`src/rtl/seg_scan_driver.sv`:
```
// seg_scan_driver: time-multiplexed N-digit seven-segment driver with hex decode,
// per-digit blanking/decimal point and frame-boundary (tear-free) value update.
`default_nettype none

module seg_scan_driver #(
    parameter int DIGITS     = 4,
    parameter int CLK_DIV    = 50000,
    parameter int ACTIVE_LOW = 1
) (
    input  logic                  clk,
    input  logic                  rst,
    input  logic [4*DIGITS-1:0]   value,
    input  logic [DIGITS-1:0]     blank_mask,
    input  logic [DIGITS-1:0]     dp_in,
    input  logic                  load,
    output logic [6:0]            seg,
    output logic                  dp,
    output logic [DIGITS-1:0]     an,
    output logic                  frame_done
);

    localparam int PW = (CLK_DIV > 1) ? $clog2(CLK_DIV) : 1;
    localparam int IW = (DIGITS > 1) ? $clog2(DIGITS) : 1;
    localparam logic [PW-1:0] PRESC_MAX = PW'(CLK_DIV - 1);
    localparam logic [IW-1:0] IDX_MAX   = IW'(DIGITS - 1);
    localparam logic          INV       = (ACTIVE_LOW != 0);

    logic [PW-1:0]         presc;
    logic [IW-1:0]         idx;
    logic                  tick;
    logic                  boundary;

    logic [4*DIGITS-1:0]   pend_value;
    logic [DIGITS-1:0]     pend_blank;
    logic [DIGITS-1:0]     pend_dp;
    logic [4*DIGITS-1:0]   act_value;
    logic [DIGITS-1:0]     act_blank;
    logic [DIGITS-1:0]     act_dp;

    logic [3:0]            sel_nib;
    logic                  sel_blank;
    logic                  sel_dp;
    logic [6:0]            seg_next;
    logic                  dp_next;
    logic [DIGITS-1:0]     an_next;

    function automatic logic [6:0] hex7(input logic [3:0] n);
        case (n)
            4'h0: hex7 = 7'h3F;
            4'h1: hex7 = 7'h06;
            4'h2: hex7 = 7'h5B;
            4'h3: hex7 = 7'h4F;
            4'h4: hex7 = 7'h66;
            4'h5: hex7 = 7'h6D;
            4'h6: hex7 = 7'h7D;
            4'h7: hex7 = 7'h07;
            4'h8: hex7 = 7'h7F;
            4'h9: hex7 = 7'h6F;
            4'hA: hex7 = 7'h77;
            4'hB: hex7 = 7'h7C;
            4'hC: hex7 = 7'h39;
            4'hD: hex7 = 7'h5E;
            4'hE: hex7 = 7'h79;
            default: hex7 = 7'h71;
        endcase
    endfunction

    assign tick     = (presc == PRESC_MAX);
    assign boundary = tick && (idx == IDX_MAX);

    always_ff @(posedge clk) begin
        if (rst) begin
            presc <= '0;
            idx   <= '0;
        end else begin
            presc <= tick ? '0 : presc + 1'b1;
            if (tick) begin
                idx <= (idx == IDX_MAX) ? '0 : idx + 1'b1;
            end
        end
    end

    // A load landing on the boundary tick bypasses pending so it shows in the very next frame.
    always_ff @(posedge clk) begin
        if (rst) begin
            pend_value <= '0;
            pend_blank <= '0;
            pend_dp    <= '0;
            act_value  <= '0;
            act_blank  <= '1;
            act_dp     <= '0;
        end else begin
            if (load) begin
                pend_value <= value;
                pend_blank <= blank_mask;
                pend_dp    <= dp_in;
            end
            if (boundary) begin
                act_value <= load ? value      : pend_value;
                act_blank <= load ? blank_mask : pend_blank;
                act_dp    <= load ? dp_in      : pend_dp;
            end
        end
    end

    always_comb begin
        sel_nib   = '0;
        sel_blank = 1'b1;
        sel_dp    = 1'b0;
        an_next   = '0;
        for (int k = 0; k < DIGITS; k++) begin
            if (idx == IW'(k)) begin
                sel_nib   = act_value[4*k +: 4];
                sel_blank = act_blank[k];
                sel_dp    = act_dp[k];
                an_next[k] = 1'b1;
            end
        end
        seg_next = sel_blank ? 7'h00 : hex7(sel_nib);
        dp_next  = !sel_blank && sel_dp;
    end

    always_ff @(posedge clk) begin
        if (rst) begin
            seg        <= {7{INV}};
            dp         <= INV;
            an         <= {DIGITS{INV}};
            frame_done <= 1'b0;
        end else begin
            seg        <= seg_next ^ {7{INV}};
            dp         <= dp_next ^ INV;
            an         <= an_next ^ {DIGITS{INV}};
            frame_done <= boundary;
        end
    end

endmodule

`default_nettype wire
```
`config.mk`:
```
export PLATFORM = asap7
export DESIGN_NAME = seg_scan_driver
export DESIGN_NICKNAME = d
export VERILOG_FILES = /design/src/rtl/seg_scan_driver.sv
export SDC_FILE = /design/constraint.sdc
export NUM_CORES = 1
export LEC_CHECK = 0
export BUFFER_PORTS_ARGS = -buffer_cell BUFx3_ASAP7_75t_R
export CAP_MARGIN = 20
export CORE_MARGIN = 2.5
export CORE_UTILIZATION = 59
export CORNER = BC
export DETAILED_ROUTE_END_ITERATION = 10
export PLACE_DENSITY = 0.85
export SLEW_MARGIN = 20
export SYNTH_ARGS = -nofsm -noshare
export SYNTH_HDL_FRONTEND = slang
export SYNTH_SLANG_ARGS = --single-unit
export TNS_END_PERCENT = 10
```
`constraint.sdc`:
```
# times in ps, capacitances in fF
create_clock -name clk -period 250 [get_ports clk]
set_clock_uncertainty 20 [all_clocks]
set_input_delay 25 -clock clk [delete_from_list [all_inputs] [get_ports clk]]
set_output_delay 25 -clock clk [all_outputs]
set_load 2 [all_outputs]
```
Yosys cells after proc, flatten, opt, wreduce, memory -nomap -nowiden:

Memory sizes are Yosys's and may differ from the RTL's.
Index checks and enable logic that the tools add are counted.

* $add $sub $neg: 2
* eq/ne operators: 4
* muxes and demuxes: 21
* bitwise logic cells: 3
* reductions and logical operators: 5

Operator list (count)
* 2-to-1 mux 4 bit: 6
* adder 16 x 1 -> 16 bit (second input constant): 1
* == test 16 bit (second input constant): 1
* 2-to-1 mux 16 bit: 1
* 2-to-1 mux 1 bit: 12
* 2-to-1 mux 7 bit: 1
* NOT 7 bit: 1
* == test 2 bit (second input constant): 2
* NOT 4 bit: 1
* adder 2 x 1 -> 2 bit (second input constant): 1
* == test 2 x 1 -> 1 bit (second input constant): 1
* logical AND 1 bit: 2
* zero test 2 bit: 1
* 2-to-1 mux 2 bit: 1
* OR reduction 2 bit: 1
* zero test 1 bit: 1
* NOT 1 bit: 1

* bits in registers: 79
* memory bits (read-only): 112
* bits of input ports: 27
* output and inout bits: 13
* word-level logic and storage cells: 48
* memories kept: 1

Memory list
* (no name shown): words 16, bits a word 7, read ports 1, clocked after memory_dff 0, wr ports 0, RTL line 48 `case (n)`

Depth between registers and ports, before layout:

Gate-level depths: netlist of run 1.

* word-level depth: 8
* depth in mapped cells: 6
* depth with buffers taken out: 5

Worst setup path before layout of run 1:

No wires, ideal clock.

* path kind: reg2reg
* start: reg presc[0]
* end: reg presc[14]
* setup time: 14.9 ps
* arrival time: 205.1 ps
* data required time: 215.1 ps
* slack: 10.0 ps
* cell stages (with the launch flop): 6
* buffers on the path: 0
* period minus slack after synthesis: 240.0 ps
* cells stage by stage: DFFHQNx1 OR5x1 OR4x1 OR4x1 XOR2x2 AND2x4

* longest elaborated chain between the ends: 2
* elaborated cells between the ends (all ways): 3
* those cells by class: 1 x add/sub; 1 x eq/ne; 1 x reduce/logical

Ends and longest elaborated chain
* start: declaration: RTL line 28 `logic [PW-1:0] presc;`
* start signal: assignment: RTL line 76 `presc <= tick ? '0 : presc + 1'b1;`
* branches (longest 2 deep; another with adder 16 x 1 -> 16 bit)

Several ways; the timed one is not identified.
A chain may end at the register's enable or synchronous reset.

Worst setup path after layout of run 1:

* start: reg presc[0]
* end: reg act_value[3]

* longest elaborated chain between the ends: 2

Ends and longest elaborated chain
* == test 16 bit: RTL line 68 `assign tick = (presc == PRESC_MAX);`
* logical AND 1 bit: RTL line 69 `assign boundary = tick && (idx == IDX_MAX);`
* end signal: assignment: RTL line 99 `act_value <= load ? value : pend_value;`
* end: declaration: RTL line 36 `logic [4*DIGITS-1:0] act_value;`

Every way passes these cells.

==> out/results.ini, run 1 <==
[run_status]
status = completed

[drt]
vias = 3532
route.detailed.drc = 0
firstDrtPassIters = 4
drtAntennaViolNets = 0
wirelength_um = 875
drt_iter0_drc = 140
viasPerCell = 6.53
wire_per_inst_um = 1.62

[finish]
area_growth_pct = 20.5
instances_no_fill = 541
antenna_cells = 0
layout_commonest_cell = DFFHQNx1
nets = 497
drive_above_1_share = 0.440
layout_common_cells = DFFHQNx1, BUFx2, BUFx3

[grt]
grt.total_usage = 0.0527
grt_pass1_vias = 3344
globalRouteOverflowTotal = 0
grt_max_degree = 49
grt_pass1_wl_mm = 1.49

[place]
place_inst = 472
routabilityCongestion = 0.555
io_buffers = 39
place_hpwl_um = 599

[yosys]
async_flop_share = 0
ys_seq_area_frac = 0.447
synth.largest_area_cell = DFFHQNx1
synth_cells = 378
ys_types = 29
syn_area_per_cell_um2 = 0.136
synth_nets = 405
ys.flop_type = DFFHQNx1
syn_area_um2 = 51.5
synth_top_area_share = 0.447
synth_area_leaders = DFFHQNx1, NAND2x1, AND2x2
ys_ff_latch = 79
yosys_warnings = 1

[timing]
rsz0062_at_grt = no
fin_crit_sh = 0.988
fmax_mhz = 4050
setup_tns_ps = 0
finalMaxSlewViolations = 0
relSlewSlack = 0.664
timing.hold.ws_ps = 2.32
final-hold-violation-count = 0
setup_violations = 0
min_period_ps = 247
tightestPinTransition_ps = 107

[power_and_ir_drop]
worst_ir_drop_vdd_mv = 5.42
total_power_uw = 912
p_per_area_nw_per_um2 = 14700
p_leak_uw = 0.0405

[clocking]
htree_levels = 3
hold_buffers = 53
cts_made_buffers = 9
clock-sinks = 79
insertion_delay_ps = 48
clkTransAtPathRegs_ps = 29
cts_buffer_depth = 2
cts_tree = built
postCtsSetupRepairBufs = 0
cts_resized = 0
cts-root-buf = BUFx2

[job]
maxCapViolCount = 0

[floorplan]
fp.coreArea_um2 = 82.8
initial_core_util = 0.623
rows = 33
io_pins = 40
die-area_um2 = 206
die_w_um = 14.3
die_h_um = 14.3

[setup_path]
required_ps = 269
crit_fanout = 41
reg2reg_setup_slack_ps = 3
worstSetupPathType = reg2reg
arrival_ps = 266
startpoint_type = flop
cp-end-kind = flop

[worst_hold_path]
min_path_type = in2reg

-- cell families after synthesis --
family                   Yosys count  share of synthesized area
adder cells (fa/ha/maj)            1                    0.00255
AO/OA/AOI/OAI                     83                      0.200
buffers and inverters             50                     0.0552
XOR/XNOR                           5                     0.0156
flip-flops                        79                      0.447
AND/OR/NAND/NOR                  160                      0.279
-- sequential cells by signal (all words and copies together), names as in the netlist --
register	flops
pend_value	16
act_blank	4
an	4
act_value	16
pend_dp	4
pend_blank	4
presc	16
dp	1
idx	2
act_dp	4
frame_done	1
seg	7
-- through the flow --
stage | instance area, µm² | util | worst slack (ps)
CTS | 62.1 | 0.750 | 8.41
global placement | 56.3 | 0.680 | 15.5
finish | 62.1 | 0.750 | 3.09
floorplan | 51.5 | - | 10.0
global route | 62.1 | 0.750 | 0.0577
detailed placement | 56.3 | 0.680 | 10.7
-- Yosys cell counts (all sizes together) (2+ instances only) --
master,number
OR5,4
AND4,4
OR2,6
NAND2,42
OA211,27
INV,29
AND3,17
AND2,38
XOR2,2
OAI21,4
NOR2,26
DFFHQN,79
AOI211,5
OA21,4
XNOR2,3
BUF,21
AO221,5
AOI22,4
OR3,13
AO211,7
AO21,25
OR4,10
-- power breakdown --
group,switching [µW],internal (µW),leakage (µW)
registers,5.49,483,0.0123
clock network,171,176,0.00158
logic,31.5,44.7,0.0266
-- path summary, 6_finish.rpt --
path | start | end | depth (start not counted)
setup / recovery | presc[0] | act_value[3] | 6
hold / removal | blank_mask[3] | act_blank[3] | 6
setup reg to reg | presc[0] | act_value[3] | 6
hold reg to reg | act_blank[1] | act_blank[1] | 1
-- worst max-delay path, cell delays in order, from the launching register on --
cell	delay (ps)
DFFHQNx1	52
OR3x1	32
OR2x2	24
OR5x1	35
BUFx6f	21
NAND2x1	16
OA211x2	21
-- area by class of cell --
type                            instances  area (µm²)
Clock buffer                           14        1.75
Clock inverter                          2       0.190
Fill cell                             361        20.7
Inverter                               29        1.28
Multi-Input combinational cell        249        25.6
Sequential cell                        79        23.0
Tap cell                               66        1.92
Timing Repair Buffer                  102        8.27
-- routing by layer --
metal | GRT usage | routed length [µm] | vias up
M7 | 0 | 0 | -
M6 | 0 | 0 | 0
M5 | 0.0206 | 37 | 0
M4 | 0.0245 | 84 | 32
M3 | 0.0984 | 410 | 155
M2 | 0.114 | 343 | 1864
M1 | - | - | 1481
Power figures use the tool's default switching activity.
==> run 2, diff against run 1 <==
--- a/config.mk
+++ b/config.mk
@@ -12,6 +12,7 @@
 export CORNER = BC
 export DETAILED_ROUTE_END_ITERATION = 10
 export PLACE_DENSITY = 0.85
+export RECOVER_POWER = 100
 export SLEW_MARGIN = 20
 export SYNTH_ARGS = -nofsm -noshare
 export SYNTH_HDL_FRONTEND = slang
==> run 2 against run 1 <==
Against the previous run:
- critical path depth unchanged
- wire length up 0.23%
- final area down 0.54%
- fmax about the same
- sequential power about the same
- critical path type unchanged
- global-route usage unchanged
- cell count unchanged
- die area unchanged
- worst setup slack worse by 0.20 ps
- largest cell class unchanged
- sequential share of layout area up 0.20 points
==> out/results.ini, run 2 (same netlist as run 1, synthesis figures left out) <==
[run_status]
status = completed

[finish]
antenna_cells = 0
nets = 497
drive_above_1_share = 0.440
biggestRegsByFlops = act_value (16), pend_value (16), presc (16)
post-route-util = 0.746
layout_commonest_cell = BUFx2
instances_no_fill = 541
area_growth_pct = 19.9
layout_common_cells = BUFx2, DFFHQNx1, NAND2x1
n_fill_cell = 365

[clocking]
insertion_delay_ps = 48
postCtsSetupRepairBufs = 0
cts_resized = 0
cts_tree = built
cts_buffer_depth = 2
cts_made_buffers = 9
htree_levels = 3
hold_buffers = 53
cts-root-buf = BUFx2
clock-sinks = 79
clkTransAtPathRegs_ps = 29

[drt]
wire_per_inst_um = 1.62
viasPerCell = 6.55
route.detailed.drc = 0
drtAntennaViolNets = 0
vias = 3543
wirelength_um = 877
drt_iter0_drc = 136
firstDrtPassIters = 4

[grt]
grt_pass1_wl_mm = 1.49
grt_pass1_vias = 3344
grt.total_usage = 0.0527
globalRouteOverflowTotal = 0
grt_max_degree = 49

[power_and_ir_drop]
p_per_area_nw_per_um2 = 14800
p_leak_uw = 0.0396
worst_ir_drop_vdd_mv = 5.41

[floorplan]
fp.coreArea_um2 = 82.8
rows = 33
die-area_um2 = 206
die_h_um = 14.3
initial_core_util = 0.623
die_w_um = 14.3
io_pins = 40

[place]
io_buffers = 39
place_hpwl_um = 599
preCtsSetupSlack_ps = 10.7
place_inst = 472
routabilityCongestion = 0.555

[setup_path]
arrival_ps = 266
r2r-start = presc[0]
worstSetupPathType = reg2reg
crit_fanout = 41
cp-end-kind = flop
critical_path.startpoint = presc[0]
required_ps = 269
startpoint_type = flop

[timing]
min_period_ps = 247
fmax_mhz = 4050
tightestPinTransition_ps = 155
setup_violations = 0
rsz0062_at_grt = no
relSlewSlack = 0.515
finalMaxSlewViolations = 0
fin_crit_sh = 0.988
fin_ws_ps = 2.89
setup_tns_ps = 0
final-hold-violation-count = 0

[job]
maxCapViolCount = 0

[worst_hold_path]
hp-start = blank_mask[3]
min_path_type = in2reg

[run 2: cell type report]
class	count	area (µm²)	area share
clock buffers	14	1.75	0.0283
clock inverters	2	0.190	0.00307
inverters	29	1.28	0.0208
multi-input cells	249	25.6	0.415
flip-flops and latches	79	23.0	0.373
well taps	66	1.92	0.0312
repair buffers	102	7.93	0.128
[run 2: layer usage]
metal  track usage  wire length, µm  vias up
M2           0.114              346     1874
M4          0.0245               81       32
M5          0.0206               37        0
M1               -                -     1481
M3          0.0984              411      156
M7               0                0        -
M6               0                0        0
[run 2: path summary, 6_finish.rpt]
check	slack [ps]	to	cells past startpoint
worst max-delay path	3	act_value[3]	6
worst min-delay path	2	act_blank[3]	6
worst max register to register	3	act_value[3]	6
worst min register to register	17	act_blank[1]	1
[run 2: critical path, cell delays in order (launching register included)]
cell and delay [ps]:
DFFHQNx1 52, OR3x1 31, OR2x2 24, OR5x1 35, BUFx6f 21, NAND2x1 16
OA211x2 21
[run 2: where the power goes]
group | internal [µW] | total (µW) | switching, µW
registers | 483 | 489 | 5.49
clock network | 176 | 348 | 172
logic | 44.3 | 75.7 | 31.4
total | 704 | 912 | 208
[run 2: stage by stage]
stage / hold slack, ps / total power [µW] / instance area (µm²)
5_1_grt: 0.267 / 934 / 61.8
6_report: 2.39 / 912 / 61.8
4_1_cts: 1.06 / 913 / 62.1
2_1_floorplan: 14.3 / 550 / 51.5
3_5_place_dp: 15.3 / 565 / 56.3
3_3_place_gp: 15.0 / 564 / 56.3
==> run 3, diff against run 2 <==
--- a/config.mk
+++ b/config.mk
@@ -5,13 +5,14 @@
 export SDC_FILE = /design/constraint.sdc
 export NUM_CORES = 1
 export LEC_CHECK = 0
+export ABC_AREA = 1
 export BUFFER_PORTS_ARGS = -buffer_cell BUFx3_ASAP7_75t_R
 export CAP_MARGIN = 20
 export CORE_MARGIN = 2.5
-export CORE_UTILIZATION = 59
+export CORE_UTILIZATION = 60
 export CORNER = BC
 export DETAILED_ROUTE_END_ITERATION = 10
-export PLACE_DENSITY = 0.85
+export PLACE_DENSITY = 0.86
 export RECOVER_POWER = 100
 export SLEW_MARGIN = 20
 export SYNTH_ARGS = -nofsm -noshare
==> run 3 against run 2 <==
Against the previous run:
- final area is 16% higher
- fmax up 1.5%
- critical path type unchanged
- critical path depth grew 1
- sequential power hardly changed
- wire length rose by 21%
- synthesized cell count grew 26%
- utilization is 1.2 points lower
- largest cell class unchanged
- first-iteration DRC count decreased by 35%
==> out/results.ini, run 3 <==
[yosys]
syn_area_um2 = 61.0
synth_nets = 504
yosys_warnings = 1
syn_area_per_cell_um2 = 0.128
synth_area_leaders = DFFHQNx1, AOI21x1, NAND3x1
synth_common_cells = DFFHQNx1, INVx1, NOR2x1
synth_most_common_cell = DFFHQNx1
synth_cells = 477
synth.largest_area_cell = DFFHQNx1
ys_ff_latch = 79
ys_types = 29
ys_seq_area_frac = 0.378
ys.flop_type = DFFHQNx1
synth_top_area_share = 0.378
async_flop_share = 0

[timing]
relSlewSlack = 0.593
final-hold-violation-count = 0
finalMaxSlewViolations = 0
min_period_ps = 243
rsz0062_at_grt = no
fin_crit_sh = 0.974
timing.hold.ws_ps = 7.07
tightestPinTransition_ps = 130
setup_violations = 0
fmax_mhz = 4110
fin_ws_ps = 6.58

[place]
io_buffers = 39
place_hpwl_um = 770
routabilityCongestion = 0.587
preCtsSetupSlack_ps = -1.75

[clocking]
cts-root-buf = BUFx2
clkTransAtPathRegs_ps = 28
cts_tree = built
cts_made_buffers = 9
cts_buffer_depth = 2
clock-sinks = 79
htree_levels = 3
insertion_delay_ps = 47

[run_status]
status = completed

[job]
maxCapViolCount = 0

[floorplan]
die-area_um2 = 227
die_w_um = 15.1
rows = 36
io_pins = 40
die_h_um = 15.1
initial_core_util = 0.625
fp.coreArea_um2 = 97.6

[setup_path]
arrival_ps = 258
startpoint_type = flop
crit_fanout = 29
worstSetupPathType = reg2reg
required_ps = 265
cp-end-kind = flop

[drt]
firstDrtPassIters = 4
viasPerCell = 6.16
drt_iter0_drc = 89
route.detailed.drc = 0
drtAntennaViolNets = 0
wire_per_inst_um = 1.61
wirelength_mm = 1.06
vias = 4063

[power_and_ir_drop]
p_int_uw = 687
netSwitchingPower_uw = 213
worst_ir_drop_vdd_mv = 4.39
seq_power_share = 0.542
p_leak_uw = 0.0454
pwr-share-clk = 0.356
combPwrFrac = 0.102
p_per_area_nw_per_um2 = 12600
power_switching_share = 0.237

[finish]
regArea_um2 = 23.1
area_growth_pct = 17.5
layout_common_cells = BUFx2, DFFHQNx1, INVx1
n_fill_cell = 457
antenna_cells = 0
biggestRegsByFlops = act_value (16), pend_value (16), presc (16)
multi_input_area_um2 = 32.4
drive_above_1_share = 0.311
layout_commonest_cell = BUFx2
nets = 610

[worst_hold_path]
min_path_type = in2reg

[grt]
globalRouteOverflowTotal = 0
grt_max_degree = 39
grt_pass1_vias = 3846
grt.total_usage = 0.0586
grt_pass1_wl_mm = 1.78

run 3: changes by cell type in the layout (fill, tap and decap cells not counted), moves of 8 or more:
cell / delta
NOR2x2: +8
AOI21x1: +42
OA211x2: -26
BUFx2: +12
OR3x1: -13
NAND3x1: +30
AND2x2: -15
AO21x1: +10
INVx1: +40
OAI21x1: +21
NOR2x1: +29
run 3: layout make-up:
type                       instances  area share
clock inverter                     1     0.00102
timing repair buffer             115       0.126
sequential                        79       0.322
clock buffer                      15      0.0232
multi-input combinational        306       0.452
tap                               72      0.0293
inverter                          72      0.0466
run 3: worst paths after layout:
check        slack [ps]  cells after the start       endpoint          start
min reg2reg          17                      1   act_blank[1]   act_blank[1]
max reg2reg           7                      7   act_value[4]         idx[0]
min                   7                      6  pend_blank[2]  blank_mask[2]
max                   7                      7   act_value[4]         idx[0]
run 3: repair_timing:
action | in CTS | in global routing
setup buffers | 1 | 0
hold buffers | 65 | 0
pin swaps | 1 | 0
resized for setup | 0 | 1
hold endpoints to repair | 48 | 0
setup endpoints to repair | 14 | 3
run 3: power groups by stage:
| stage | registers (µW) | logic [µW] | clock network (µW) |
|---|---|---|---|
| after floorplan | 506 | 51.1 | 0 |
| after global placement | 506 | 66.6 | 0 |
| after detailed placement | 507 | 67.2 | 0 |
| after CTS | 488 | 90.7 | 322 |
| after global routing | 488 | 95.6 | 337 |
| final | 488 | 91.7 | 320 |
run 3: cell families (layout without fill, tap and decap cells):
kind of cell / after synthesis / after routing / synth area share
and+or+nand+nor: 192 / 192 / 0.330
AOI/OAI and AO/OA: 113 / 113 / 0.200
buffers and inverters: 92 / 203 / 0.0901
DFF: 79 / 79 / 0.378
xor gates and xnor gates: 1 / 1 / 0.00263
run 3: critical path, cell delays in order (launching register included):
cell and delay, ps:
DFFHQNx1 52, BUFx3 26, NOR2x2 17, BUFx3 43, NAND2x2 18, BUFx6f 22, NAND2x1 10, AOI21x1 9
run 3: routing by layer:
layer | global-route usage | vias up | wire [µm]
M6 | 0 | 0 | 0
M4 | 0.0230 | 24 | 87
M7 | 0 | - | 0
M5 | 0.0174 | 0 | 26
M3 | 0.111 | 153 | 511
M1 | - | 1728 | -
M2 | 0.134 | 2158 | 437
run 3: stage by stage:
| stage | TNS, ps | instance area, µm² | total power, µW | std cells | utilization |
|---|---|---|---|---|---|
| floorplan | 0 | 61.0 | 557 | 477 | - |
| global placement | 0 | 65.4 | 573 | 578 | 0.670 |
| detailed placement | -7.11 | 65.4 | 574 | 578 | 0.670 |
| CTS | 0 | 72.0 | 901 | 660 | 0.738 |
| global route | 0 | 71.7 | 921 | 660 | 0.734 |
| finish | 0 | 71.7 | 899 | 660 | 0.734 |
